<file path="config.mk">
export PLATFORM = ihp-sg13g2
export DESIGN_NAME = frame_pattern_gen_mc
export DESIGN_NICKNAME = d
export VERILOG_FILES = /design/src/rtl/frame_gen_pkg.sv /design/src/rtl/pattern_ramp_acc.sv /design/src/rtl/frame_pattern_gen_mc.sv
export SDC_FILE = /design/constraint.sdc
export NUM_CORES = 1
export LEC_CHECK = 0
export ABC_AREA = 1
export BUFFER_PORTS_ARGS = -buffer_cell sg13g2_buf_4
export CORE_MARGIN = 20
export CORE_UTILIZATION = 55
export CTS_BUF_LIST = sg13g2_buf_16
export CTS_CLUSTER_DIAMETER = 120
export DETAILED_ROUTE_END_ITERATION = 7
export GPL_TIMING_DRIVEN = 0
export PLACE_DENSITY_LB_ADDON = 0.08
export SLEW_MARGIN = 5
export SYNTH_ARGS = -nofsm -noshare
export SYNTH_HDL_FRONTEND = slang
export SYNTH_HIERARCHICAL = 1
export SYNTH_SLANG_ARGS = --single-unit
</file>
<file path="constraint.sdc">
create_clock -name clk -period 2.9 [get_ports clk]
set_input_delay 0.29 -clock clk [delete_from_list [all_inputs] [get_ports clk]]
set_output_delay 0.29 -clock clk [all_outputs]
set_load 0.03 [all_outputs]
</file>
<file path="src/rtl/frame_gen_pkg.sv">
// rtl/frame_gen_pkg.sv - shared constants for the frame pattern generator
package frame_gen_pkg;

  typedef enum logic [3:0] {
    MODE_BLACK   = 4'd0,
    MODE_WHITE   = 4'd1,
    MODE_HRAMP   = 4'd2,
    MODE_VRAMP   = 4'd3,
    MODE_CHECKER = 4'd4,
    MODE_BARS    = 4'd5,
    MODE_BOX     = 4'd6,
    MODE_PRBS    = 4'd7
  } mode_e;

  // Index 0 is the leftmost bar; bit 0 = R, bit 1 = G, bit 2 = B
  localparam logic [7:0][2:0] BAR_CODES = {3'd0, 3'd4, 3'd1, 3'd5, 3'd2, 3'd6, 3'd3, 3'd7};

  localparam logic [15:0] LFSR_SEED = 16'hACE1;

  // Right-shifting Fibonacci form of x^16+x^14+x^13+x^11+1
  function automatic logic [15:0] lfsr_step(input logic [15:0] s);
    return {s[0] ^ s[2] ^ s[3] ^ s[5], s[15:1]};
  endfunction

endpackage

</file>
<file path="src/rtl/pattern_ramp_acc.sv">
// rtl/pattern_ramp_acc.sv - exact floor(n*MAXV/(SPAN-1)) ramp built from a quotient/remainder accumulator
module pattern_ramp_acc #(
  parameter int SPAN  = 640,
  parameter int PIX_W = 8
) (
  input  logic             clk,
  input  logic             rst,
  input  logic             clr,
  input  logic             step,
  output logic [PIX_W-1:0] value
);
  localparam int MAXV = (1 << PIX_W) - 1;
  localparam int DEN  = SPAN - 1;
  localparam int Q    = MAXV / DEN;
  localparam int R    = MAXV % DEN;
  localparam int RW   = $clog2(SPAN) + 1;

  logic [PIX_W-1:0] val_q, val_d, val_b;
  logic [RW-1:0]    rem_q, rem_d, rem_b, rem_s;

  // Clear applies first so a clear+step pair yields the value for n=1
  always_comb begin
    val_b = clr ? '0 : val_q;
    rem_b = clr ? '0 : rem_q;
    rem_s = rem_b + RW'(R);
    val_d = val_b;
    rem_d = rem_b;
    if (step) begin
      if (rem_s >= RW'(DEN)) begin
        val_d = val_b + PIX_W'(Q + 1);
        rem_d = rem_s - RW'(DEN);
      end else begin
        val_d = val_b + PIX_W'(Q);
        rem_d = rem_s;
      end
    end
  end

  always_ff @(posedge clk or posedge rst) begin
    if (rst) begin
      val_q <= '0;
      rem_q <= '0;
    end else begin
      val_q <= val_d;
      rem_q <= rem_d;
    end
  end

  assign value = val_q;

endmodule

</file>
<file path="src/rtl/frame_pattern_gen_mc.sv">
// rtl/frame_pattern_gen_mc.sv - multi-channel frame-locked test-pattern generator
module frame_pattern_gen_mc
  import frame_gen_pkg::*;
#(
  parameter int H_ACTIVE = 640,
  parameter int V_ACTIVE = 480,
  parameter int PIX_W    = 8,
  parameter int CHANNELS = 3,
  parameter int TILE_W   = 80,
  parameter int TILE_H   = 60,
  parameter int BOX_SIZE = 32
) (
  input  logic                      clk,
  input  logic                      rst,
  input  logic [3:0]                sel,
  input  logic                      fval_posedge,
  input  logic                      lval_negedge,
  input  logic                      dval,
  output logic [CHANNELS*PIX_W-1:0] pix_out,
  output logic                      pix_valid,
  output logic [15:0]               frame_cnt,
  output logic                      timing_err
);
  localparam int XW    = $clog2(H_ACTIVE);
  localparam int YW    = $clog2(V_ACTIVE);
  localparam int TXW   = $clog2(TILE_W + 1);
  localparam int TYW   = $clog2(TILE_H + 1);
  localparam int BAR_W = H_ACTIVE / 8;
  localparam int BW    = $clog2(BAR_W + 1);
  localparam logic [PIX_W-1:0] MAXV = '1;

  logic [3:0]                mode_q, mode_d, mode_b;
  logic [XW-1:0]             x_q, x_d, x_b, box_q, box_d, box_b;
  logic [YW-1:0]             y_q, y_d, y_b;
  logic                      x_sat_q, x_sat_d, x_sat_b, y_sat_q, y_sat_d, y_sat_b;
  logic                      err_q, err_d;
  logic [15:0]               fcnt_q, fcnt_d, lfsr_q, lfsr_d, lfsr_b;
  logic [TXW-1:0]            tx_q, tx_d, tx_b;
  logic [TYW-1:0]            ty_q, ty_d, ty_b;
  logic                      px_q, px_d, px_b, py_q, py_d, py_b;
  logic [BW-1:0]             bpos_q, bpos_d, bpos_b;
  logic [2:0]                bidx_q, bidx_d, bidx_b, code;
  logic [CHANNELS*PIX_W-1:0] pix_q, pix_d;
  logic                      valid_q;
  logic [PIX_W-1:0]          h_val, v_val, h_b, v_b, chan_v;
  logic                      lval, x_adv, h_clr, h_step, v_step, in_box;

  // "_b" is the state the current beat renders from: a frame start substitutes the fresh frame
  assign mode_b  = fval_posedge ? sel : mode_q;
  assign x_b     = fval_posedge ? '0 : x_q;
  assign x_sat_b = x_sat_q & ~fval_posedge;
  assign y_b     = fval_posedge ? '0 : y_q;
  assign y_sat_b = y_sat_q & ~fval_posedge;
  assign lfsr_b  = fval_posedge ? LFSR_SEED : lfsr_q;
  assign box_b   = !fval_posedge ? box_q :
                   (box_q == XW'(H_ACTIVE - BOX_SIZE)) ? '0 : box_q + XW'(1);
  assign tx_b    = fval_posedge ? '0 : tx_q;
  assign px_b    = px_q & ~fval_posedge;
  assign ty_b    = fval_posedge ? '0 : ty_q;
  assign py_b    = py_q & ~fval_posedge;
  assign bpos_b  = fval_posedge ? '0 : bpos_q;
  assign bidx_b  = fval_posedge ? '0 : bidx_q;
  assign h_b     = fval_posedge ? '0 : h_val;
  assign v_b     = fval_posedge ? '0 : v_val;

  assign lval   = lval_negedge & ~fval_posedge;
  assign x_adv  = dval & (x_b != XW'(H_ACTIVE - 1));
  assign h_clr  = fval_posedge | lval_negedge;
  assign h_step = x_adv & ~lval;
  assign v_step = lval & (y_q != YW'(V_ACTIVE - 1));
  assign code   = BAR_CODES[bidx_b];
  assign in_box = (x_b >= box_b) && ({1'b0, x_b} < {1'b0, box_b} + (XW+1)'(BOX_SIZE)) &&
                  (y_b < YW'(BOX_SIZE));

  pattern_ramp_acc #(.SPAN(H_ACTIVE), .PIX_W(PIX_W)) u_h_ramp (
    .clk(clk), .rst(rst), .clr(h_clr), .step(h_step), .value(h_val)
  );

  pattern_ramp_acc #(.SPAN(V_ACTIVE), .PIX_W(PIX_W)) u_v_ramp (
    .clk(clk), .rst(rst), .clr(fval_posedge), .step(v_step), .value(v_val)
  );

  always_comb begin
    mode_d  = mode_b;
    x_d     = x_b;
    x_sat_d = x_sat_b;
    y_d     = y_b;
    y_sat_d = y_sat_b;
    err_d   = err_q & ~fval_posedge;
    fcnt_d  = fcnt_q + (fval_posedge ? 16'd1 : 16'd0);
    lfsr_d  = dval ? lfsr_step(lfsr_b) : lfsr_b;
    box_d   = box_b;
    tx_d    = tx_b;
    px_d    = px_b;
    ty_d    = ty_b;
    py_d    = py_b;
    bpos_d  = bpos_b;
    bidx_d  = bidx_b;
    pix_d   = '0;
    chan_v  = '0;

    if (x_adv) begin
      x_d = x_b + XW'(1);
      if (tx_b == TXW'(TILE_W - 1)) begin
        tx_d = '0;
        px_d = ~px_b;
      end else begin
        tx_d = tx_b + TXW'(1);
      end
      if (bidx_b != 3'd7) begin
        if (bpos_b == BW'(BAR_W - 1)) begin
          bpos_d = '0;
          bidx_d = bidx_b + 3'd1;
        end else begin
          bpos_d = bpos_b + BW'(1);
        end
      end
    end else if (dval) begin
      // First beat at the last column is legal; any further beat is an overrun
      if (x_sat_b) err_d = 1'b1;
      else         x_sat_d = 1'b1;
    end

    if (lval) begin
      x_d     = '0;
      x_sat_d = 1'b0;
      tx_d    = '0;
      px_d    = 1'b0;
      bpos_d  = '0;
      bidx_d  = '0;
      if (v_step) begin
        y_d = y_q + YW'(1);
        if (ty_q == TYW'(TILE_H - 1)) begin
          ty_d = '0;
          py_d = ~py_q;
        end else begin
          ty_d = ty_q + TYW'(1);
        end
      end else if (y_sat_q) begin
        err_d = 1'b1;
      end else begin
        y_sat_d = 1'b1;
      end
    end

    for (int c = 0; c < CHANNELS; c++) begin
      case (mode_b)
        MODE_WHITE:   chan_v = MAXV;
        MODE_HRAMP:   chan_v = h_b;
        MODE_VRAMP:   chan_v = v_b;
        MODE_CHECKER: chan_v = (px_b ^ py_b) ? MAXV : '0;
        MODE_BARS:    chan_v = code[2'(c % 3)] ? MAXV : '0;
        MODE_BOX:     chan_v = in_box ? MAXV : '0;
        MODE_PRBS:    chan_v = lfsr_b[PIX_W-1:0];
        default:      chan_v = '0;
      endcase
      pix_d[c*PIX_W +: PIX_W] = dval ? chan_v : '0;
    end
  end

  always_ff @(posedge clk or posedge rst) begin
    if (rst) begin
      mode_q  <= '0;
      x_q     <= '0;
      x_sat_q <= 1'b0;
      y_q     <= '0;
      y_sat_q <= 1'b0;
      err_q   <= 1'b0;
      fcnt_q  <= '0;
      lfsr_q  <= LFSR_SEED;
      box_q   <= '0;
      tx_q    <= '0;
      px_q    <= 1'b0;
      ty_q    <= '0;
      py_q    <= 1'b0;
      bpos_q  <= '0;
      bidx_q  <= '0;
      pix_q   <= '0;
      valid_q <= 1'b0;
    end else begin
      mode_q  <= mode_d;
      x_q     <= x_d;
      x_sat_q <= x_sat_d;
      y_q     <= y_d;
      y_sat_q <= y_sat_d;
      err_q   <= err_d;
      fcnt_q  <= fcnt_d;
      lfsr_q  <= lfsr_d;
      box_q   <= box_d;
      tx_q    <= tx_d;
      px_q    <= px_d;
      ty_q    <= ty_d;
      py_q    <= py_d;
      bpos_q  <= bpos_d;
      bidx_q  <= bidx_d;
      pix_q   <= pix_d;
      valid_q <= dval;
    end
  end

  assign pix_out    = pix_q;
  assign pix_valid  = valid_q;
  assign frame_cnt  = fcnt_q;
  assign timing_err = err_q;

endmodule

</file>
### Word-level counts from Yosys, hierarchy flattened

Memory sizes are Yosys's and may differ from the RTL's.
Cells that the tools add are included.
W data, S select, Z words.

| operators by class | value |
|---|---|
| add/sub/neg operators | 15 |
| order comparisons | 6 |
| equality and inequality tests | 14 |
| multiplexer cells | 72 |
| bitwise logic cells | 18 |
| reductions and logical operators | 2 |

Operators by type and width:

| kind | count |
|---|---|
| $pmux W8 S7 | 3 |
| $mux W8 | 14 |
| $mux W10 | 8 |
| $mux W7 | 9 |
| $mux W11 | 3 |
| $mux W16 | 2 |
| $mux W9 | 3 |
| $mux W6 | 4 |
| $add A10 B1 Y10 const B | 2 |
| $mux W1 | 19 |
| $add A16 B1 Y16 | 1 |
| $add A8 B1 Y8 const B | 2 |
| $eq A4 B3 Y1 const B | 4 |
| $mux W3 | 5 |
| $add A7 B1 Y7 const B | 2 |
| $eq A7 B7 Y1 const B | 2 |
| $add A10 B6 Y11 const B | 1 |
| $add A11 B8 Y11 const B | 1 |
| $ge A11 B10 Y1 const B | 1 |
| $lt A10 B11 Y1 | 1 |
| $sub A11 B10 Y11 const B | 1 |
| $add A10 B8 Y10 const B | 1 |
| $eq A10 B10 Y1 const B | 1 |
| $ge A10 B10 Y1 | 1 |
| other kinds (20) | 36 |

| storage, ports and cells | value |
|---|---|
| bits in registers | 155 |
| bits in read-only memories | 24 |
| bits of input ports | 9 |
| memories kept | 1 |

Memories:

| name | words | width | rd ports | clocked after Yosys merged registers in | wr ports | RTL line | RTL |
|---|---|---|---|---|---|---|---|
| (no name shown) | 8 | 3 | 1 | 0 | 0 | frame_pattern_gen_mc.sv:71 | `assign code = BAR_CODES[bidx_b];` |

### Longest topological paths before layout

Gate-level depths: netlist (run 1).

| depth | value |
|---|---|
| depth in word-level cells | 10 |
| depth in mapped cells | 22 |

### By module

Netlist (run 1), hierarchy kept.

By module, submodules not included:

| module | instances | cells each | area each (um^2) | seq. area each (um^2) |
|---|---|---|---|---|
| frame_pattern_gen_mc | 1 | 709 | 10757.2 | 5780.7 |
| pattern_ramp_acc at u_h_ramp | 1 | 116 | 1865.2 | 930.8 |
| pattern_ramp_acc at u_v_ramp | 1 | 122 | 1836.2 | 881.8 |

### Worst setup path after synthesis (run 1)

No wires, ideal clock.

| path | value |
|---|---|
| path type | input to register |
| start | input fval_posedge |
| end | register u_h_ramp.val_q[6] (netlist: u_h_ramp/value[6]) |
| setup time | 0.125 ns |
| data arrival time | 2.474 ns |
| required time | 2.775 ns |
| slack | 0.301 ns |
| stages on the path | 21 |
| buffers on the path | 6 |
| cell sequence | buf_8 -> buf_4 -> buf_8 -> buf_2 -> buf_1 -> nor2_1 -> inv_1 -> inv_8 -> buf_16 -> nand2_2 -> nand2_2 -> nor2b_2 -> nand3_1 -> nand3_1 -> nand3_1 -> nand2_2 -> nand4_1 -> nor3_2 -> nand2_2 -> nor2b_2 -> xor2_1 |

| between the ends | value |
|---|---|
| word-level cells in the longest chain between the ends | 6 |

RTL lines:

| what | RTL line | RTL |
|---|---|---|
| start, declared | frame_pattern_gen_mc.sv:16 | `input logic fval_posedge,` |
| $or A1 B1 Y1 * | frame_pattern_gen_mc.sv:68 | `assign h_clr = fval_posedge \| lval_negedge;` |
| via h_clr | frame_pattern_gen_mc.sv:46 | `logic lval, x_adv, h_clr, h_step, v_step, in_box;` |
| $mux W11 | pattern_ramp_acc.sv:24 | `rem_b = clr ? '0 : rem_q;` |
| $add A11 B8 Y11 | pattern_ramp_acc.sv:25 | `rem_s = rem_b + RW'(R);` |
| $ge A11 B10 Y1 | pattern_ramp_acc.sv:29 | `if (rem_s >= RW'(DEN)) begin` |
| $mux W8 | pattern_ramp_acc.sv:29 |  |
| $mux W8 * | pattern_ramp_acc.sv:28 | `if (step) begin` |
| via u_h_ramp.val_d[6] | pattern_ramp_acc.sv:18 | `logic [PIX_W-1:0] val_q, val_d, val_b;` |
| end signal, assigned | pattern_ramp_acc.sv:44 | `val_q <= val_d;` |
| end, declared | pattern_ramp_acc.sv:18 |  |

The timed path passes the listed nets; every way through them passes the cells marked *.

### Worst setup path after layout (run 1)

Ends and elaborated chain as after synthesis.

==> metrics.md, run 1 <==
| Metric | Value |
|---|---|
| Vias in the first global route | `6555` |
| Ys flop type | `dfrbpq_1` |
| Crit path to | `u_h_ramp/value[6]` |
| Initial DRC count | `between 200 and 250` |
| Worst Setup Path Type | `primary input to flip-flop` |
| Share of layout cells above drive strength 1 | `0.166` |
| Xor/xnor cell area share of the yosys netlist | `0.0432` |
| # diodes | `0` |
| Slowest cell on the critical path | `nand3_1` |
| Final hold violation count | `0` |
| Power Total | `approximately 0.0075 W` |
| Detailed placement HPWL | `18200 um` |
| Max-fanout violation count | `1` |
| Initial Utilization | `0.563` |
| DR DRC count | `0` |
| Syn Area/Cell | `between 15 and 20 um2` |
| Share of the synthesized area in the top cell type | `0.525` |
| Reg2reg setup slack | `~0.95 ns` |
| FF-to-FF End | `u_v_ramp/value[6]` |
| I/O Pins | `51` |
| CP top delay family | `buffers and inverters` |
| Vias per inst | `between 5 and 6` |
| CP max FO | `8` |
| Fillers | `approximately 1200` |
| Clock-pin slew on the worst setup and hold paths | `approximately 0.02 ns` |
| Largest family of logic cells by synthesized area | `simple AND/OR/NAND/NOR gates` |
| Post-route ant nets | `0` |
| Htree depth | `5` |
| Peak VDD IR | `6.27 mV` |
| # port buffers | `50` |
| WL Metal4 | `about 580 um` |
| Syn-to-layout area delta | `24.2%` |
| Largest net degree at the start of global routing | `17` |
| Post-synthesis cell count | `about 950` |
| Routed wire length | `roughly 25000 um` |
| Pre-antenna DRT Iters | `4` |
| Routed Metal2 length | `13100 um` |
| WL/cell | `about 23 um` |
| # hold bufs at CTS | `0` |
| First-pass GRT wire length | `40500 um` |
| Top post-synthesis cells by count | `nand2_1 (179), dfrbpq_1 (155), inv_1 (121), nor2_1 (95), a21oi_1 (52)` |
| FP Rows | `42` |
| Synth unique cells | `34` |
| GPL Wtd Cong | `~0.57` |
| Synth Warn # | `5` |
| Core area | `25700 um2` |
| Die width | `roughly 200 um` |
| Num CTS Buffers | `49` |
| Most common cell on crit path | `buf_4` |
| Dominant cell by count in the synthesized netlist | `nand2_1` |
| Uppermost layer routed | `Metal4` |
| Mux share of post-synthesis cell area | `0` |
| CP startpoint | `fval_posedge` |
| Final Skew | `between 0.009 and 0.01 ns` |
| Area of the multi-input gates | `approximately 6000 um2` |
| Clock sinks | `155` |
| Status | `complete, but fails checks` |
| Metal3 WL | `11500 um` |
| Max clock buf depth | `3` |
| Simple-gate share of the synthesized area | `0.288` |
| Setup crit start kind | `primary input` |
| Worst path depth | `27` |
| Syn_nets | `~960` |
| Period utilisation layout | `0.922` |
| RR Startpoint | `u_v_ramp/rem_q[1]` |
| Slew margin rel. | `0.880` |
| Maximum clock rate | `between 0.3 and 0.4 GHz` |
| Antenna violations before repair | `0` |
| CP Data Arrival Time | `2.83 ns` |
| Final net count | `~1100` |
| Placed cell count | `around 1000` |
| Static Leak | `about 630 nW` |
| FF-to-FF path depth | `12` |
| Die area | `40900 um2` |
| Synth Register Bits | `155` |
| CP endpoint kind | `flip-flop` |
| Clk Latency, worst-skew pair | `slightly below 0.3 ns` |
| Clock Root Buffer | `buf_16` |
| Critical Path Max Stage Delay | `around 0.15 ns` |
| Global-route usage over all layers | `0.0831` |
| Tap Count | `0` |
| Register Area | `between 7000 and 8000 um2` |
| Synth top area cells | `dfrbpq_1 (53%), nand2_1 (9.0%), nor2_1 (4.8%)` |
| Max Cap Viol | `0` |
| DR vias | `6490` |
| Fin crit period | `2.67 ns` |
| Power per cell area | `just over 400 nW/um2` |
| WP data required | `3.06 ns` |
| Critical path buffers and inverters | `15` |
| Post-route insts no fill | `roughly 1100` |
| Post-Synthesis Cell Area | `~14000 um2` |
| Largest area contributor in the netlist | `dfrbpq_1` |
| Worst slew pin tran | `~0.3 ns` |
| Worst min-delay path class | `primary input to flip-flop` |
| Post-synthesis sequential area ratio | `0.525` |
| Congestion Overflow GR | `0` |
| CTS tree | `built` |
| Compound-Gate Fraction of Synth Area | `0.0745` |
| Failing checks | `max-fanout violations` |
| Slew Limit Fails | `0` |
| DIE HEIGHT | `slightly above 200 um` |
| Final setup viols | `0` |
## layer usage
layer   track usage  vias up
Metal1            -     3475
Metal4     0.000861        0
Metal2        0.203     2924
Metal5            0        -
Metal3        0.136       91
## sequential cells by signal, summed over array words and instances (netlist names)
name	cells
u_v_ramp/rem_q	10
pix_valid	1
u_h_ramp/rem_q	11
px_q	1
u_h_ramp/value	8
py_q	1
mode_q	4
ty_q	6
x_q	10
timing_err	1
bpos_q	7
y_sat_q	1
pix_out	24
lfsr_q	16
x_sat_q	1
frame_cnt	16
tx_q	7
y_q	9
bidx_q	3
box_q	10
u_v_ramp/value	8
## where the power goes
part | internal [W] | switching [W] | total (W)
Sequential | 0.00322 | 0.0000963 | 0.00332
Clock | 0.00245 | 0.000853 | 0.00330
Combinational | 0.000332 | 0.000515 | 0.000847
Total | 0.00600 | 0.00146 | 0.00746
## logic make-up after synthesis
logic type / count (synthesis)
xor gates and xnor gates: 43
DFF: 155
buffers and inverters: 149
and+or+nand+nor: 488
AOI/OAI and AO/OA: 112
## worst reg2reg max path, stage delays in order, from the launching register on
cell	delay (ns)
dfrbpq_1	0.18
nand2_1	0.07
o21ai_1	0.10
nor3_2	0.16
nand3_1	0.25
a21oi_2	0.17
nand2_2	0.08
nand2_2	0.07
nand4_1	0.27
nor3_2	0.22
nand2_2	0.10
nor2b_2	0.07
xor2_1	0.10
## area by class of cell
cell class / count / area share
Inverter: 125 / 0.0400
Clock buffer: 49 / 0.124
Sequential cell: 155 / 0.423
Buffer: 24 / 0.0177
Timing Repair Buffer: 112 / 0.0673
Multi-Input combinational cell: 643 / 0.327
Clock inverter: 5 / 0.00151
## stage by stage
step                utilization  hold WS (ns)  instance area, um2  setup WS [ns]  setup TNS [ns]
floorplan                     -         0.247               14500          0.301               0
global placement          0.591         0.258               15200         -0.581          -58.24
detailed placement        0.604         0.261               15500          -1.12          -15.49
CTS                       0.695        0.0702               17800         0.0197               0
global route              0.700        0.0632               18000        -0.0151         -0.0268
finish                    0.700        0.0975               18000          0.227               0
## timing repair
item | 4_1_cts | 5_1_grt
setup endpoints to repair | 19 | 11
resized for setup | 12 | 6
pin swaps | 1 | 7
setup buffers | 5 | 11
## cells in the final DEF (no fill, tap or decap), types with 3 or more instances in the layout
master,instances
buf_4,57
buf_8,5
a21oi_1,52
a221oi_1,3
nor2b_1,31
buf_16,50
nor2_1,93
a21o_1,4
nand2_1,178
nor2_2,7
nand2_2,42
buf_2,3
nor4_1,10
xnor2_1,26
xor2_1,17
nor3_1,30
nand4_1,16
a22oi_1,11
nand3_1,41
and3_1,3
dfrbpq_1,155
inv_1,125
nand3b_1,4
nor3_2,5
nor2b_2,8
buf_1,70
nand2b_1,17
o21ai_1,40
## worst min path at each step
stage          from         to  depth (start not counted)
2_1_floorplan  py_q       py_q                          1
3_3_place_gp   py_q       py_q                          1
3_5_place_dp   py_q       py_q                          1
4_1_cts        dval  pix_valid                          1
5_1_grt        dval  pix_valid                          1
6_report       dval  pix_valid                          1
(Power assumes the default switching activity.)
==> run 2: changes to the inputs <==
--- a/config.mk
+++ b/config.mk
@@ -7,7 +7,6 @@
 export LEC_CHECK = 0
 export ABC_AREA = 1
 export BUFFER_PORTS_ARGS = -buffer_cell sg13g2_buf_4
-export CORE_MARGIN = 20
 export CORE_UTILIZATION = 55
 export CTS_BUF_LIST = sg13g2_buf_16
 export CTS_CLUSTER_DIAMETER = 120
@@ -19,3 +18,4 @@
 export SYNTH_HDL_FRONTEND = slang
 export SYNTH_HIERARCHICAL = 1
 export SYNTH_SLANG_ARGS = --single-unit
+export TNS_END_PERCENT = 10
==> constraint.sdc (replaced) <==
create_clock -name clk -period 2.7 [get_ports clk]
set_input_delay 0.27 -clock clk [delete_from_list [all_inputs] [get_ports clk]]
set_output_delay 0.27 -clock clk [all_outputs]
set_load 0.03 [all_outputs]
==> run 2 against run 1 <==
Net effect:
- the run still ends with max-fanout violations unresolved
- final area increased by 0.30%
- first-iteration DRC count increased by 7.5%
- largest power group unchanged
- power increased by 7.6%
- highest routed layer unchanged
==> metrics.md, run 2 (synthesized netlist as in run 1, its figures left out) <==
| Metric | Value |
|---|---|
| Status | `complete, but fails checks` |
| Failing checks | `max-fanout violations` |
| Worst Setup Path Type | `primary input to flip-flop` |
| Max FFs per register | `24 (unchanged)` |
| Global-route usage over all layers | `0.0899 (+0.00679)` |
| Slew margin rel. | `0.877 (-0.00326)` |
| Antenna violations before repair | `0 (unchanged)` |
| Final Cell Area | `18000 um2 (+0.30%)` |
| Pre-antenna DRT Iters | `4 (unchanged)` |
| Routed wire length | `26000 um (+3.3%)` |
| Final net count | `1123 (+0.36%)` |
| Peak VDD IR | `11.1 mV (+77%)` |
| Die width | `197 um (-2.5%)` |
| Core area | `25700 um2 (unchanged)` |
| Initial Utilization | `0.563 (unchanged)` |
| Post-route insts no fill | `1117 (+0.36%)` |
| DIE HEIGHT | `197 um (-2.5%)` |
| Power per cell area | `446 nW/um2 (+7.3%)` |
| Clk Latency, worst-skew pair | `0.29 ns (about the same)` |
| Clock-pin slew on the worst setup and hold paths | `0.02 ns (about the same)` |
| Congestion Overflow GR | `0 (unchanged)` |
| Tap Count | `0 (unchanged)` |
| # hold bufs at CTS | `0 (unchanged)` |
| First-pass GRT wire length | `41400 um (+2.3%)` |
| Most common cell on crit path | `buf_8` |
| Max-fanout violation count | `1 (unchanged)` |
| CP max FO | `8 (unchanged)` |
| Final setup viols | `0 (unchanged)` |
| Vias in the first global route | `6567 (+0.18%)` |
| DP Area | `15500 um2 (unchanged)` |
| Max Cap Viol | `0 (unchanged)` |
| DR vias | `6476 (-0.22%)` |
| Slew Limit Fails | `0 (unchanged)` |
| WP data required | `2.85 ns (-0.21 ns)` |
| Setup crit start kind | `primary input` |
| CTS tree | `built` |
| Worst slew pin tran | `0.309 ns (+0.00816 ns)` |
| WL Metal4 | `413 um (-28%)` |
| Detailed placement HPWL | `18400 um (+0.75%)` |
| # diodes | `0 (unchanged)` |
| Num CTS Buffers | `49 (unchanged)` |
| Slowest cell on the critical path | `nand3_1` |
| CP Data Arrival Time | `2.71 ns (-0.12 ns)` |
| Htree depth | `5 (unchanged)` |
| Maximum clock rate | `around 0.4 GHz` |
| Worst min-delay path class | `primary input to flip-flop` |
| Die area | `38900 um2 (-4.9%)` |
| I/O Pins | `51 (unchanged)` |
| Vias per inst | `5.80 (-0.57%)` |
| Post-route ant nets | `0 (unchanged)` |
| Max clock buf depth | `3 (unchanged)` |
| Final Skew | `0.00923 ns (+0.0000589 ns)` |
| Initial DRC count | `244 (+7.5%)` |
| Critical Path Max Stage Delay | `0.14 ns (about the same)` |
| Static Leak | `633 nW (+1.2%)` |
| FP Rows | `42 (unchanged)` |
| Metal3 WL | `11400 um (-0.25%)` |
| Most frequent cells in the layout | `nand2_1 (176), dfrbpq_1 (155), inv_1 (125)` |
| Syn-to-layout area delta | `24.6%` |
| Routed Metal2 length | `14100 um (+7.9%)` |
| GPL Wtd Cong | `0.466 (-18%)` |
| Period utilisation layout | `0.945` |
| Clock Root Buffer | `buf_16` |
| CP endpoint kind | `flip-flop` |
| # port buffers | `50 (unchanged)` |
| Setup TNS | `0 ns (unchanged)` |
| Leading cell type in the layout, fill and taps excluded | `nand2_1` |
| Largest net degree at the start of global routing | `17 (unchanged)` |
| Placed cell count | `1043 (unchanged)` |
| Fin crit period | `2.55 ns` |
| Fillers | `1131 (-4.8%)` |
| Final hold violation count | `0 (unchanged)` |
| DR DRC count | `0 (unchanged)` |
| Worst hold slack | `0.0783 ns (-0.0192 ns)` |
| WL/cell | `23.3 um (+3.0%)` |
| Share of layout cells above drive strength 1 | `0.167 (+0.00120)` |
| Clock sinks | `155 (unchanged)` |
[run 2: final timing paths]
path | start | end | slack, ns | cells past startpoint
max in group asynchronous | rst | pix_out[10] | 1.51 | 6
min in group asynchronous | rst | u_v_ramp/value[7] | 0.29 | 2
hold reg to reg | py_q | py_q | 0.28 | 1
setup / recovery | fval_posedge | u_h_ramp/value[6] | 0.15 | 28
hold / removal | dval | pix_valid | 0.08 | 1
setup reg to reg | box_q[0] | pix_out[2] | 0.79 | 15
[run 2: area by class of cell]
cell class / instances / area (um2) / share of cell area
buffer: 24 / 318 / 0.0176
timing repair buffer: 116 / 1260 / 0.0697
inverter: 125 / 719 / 0.0399
sequential: 155 / 7590 / 0.421
multi-input combinational: 643 / 5880 / 0.327
clock buffer: 49 / 2220 / 0.123
clock inverter: 5 / 27.2 / 0.00151
[run 2: critical path, delay by kind of cell]
family	cells	cell delay, ns
xor+xnor	1	0.10
buf+inv	15	1.33
simple gates	12	1.00
[run 2: report_power, final]
part | internal [W] | switching [W]
logic | 0.000360 | 0.000557
registers | 0.00346 | 0.000105
clock network | 0.00263 | 0.000922
total | 0.00645 | 0.00158
[run 2: what timing repair did]
action,in CTS,in global routing
gates resized for setup,16,6
setup endpoints to repair,20,9
setup buffers,6,14
pin swaps,1,7
[run 2: through the flow]
stage	util	power [W]	worst slack (ns)
after floorplan	-	0.00422	0.121
after global placement	0.591	0.00445	-0.732
after detailed placement	0.604	0.00447	-1.32
after CTS	0.696	0.00805	0.0168
after global routing	0.702	0.00830	-0.0373
final	0.702	0.00803	0.148
[run 2: routing by layer]
metal   part of all wire  track usage
Metal3              0.44        0.145
Metal2              0.54        0.223
Metal4             0.016     0.000228
Metal5                 0            0
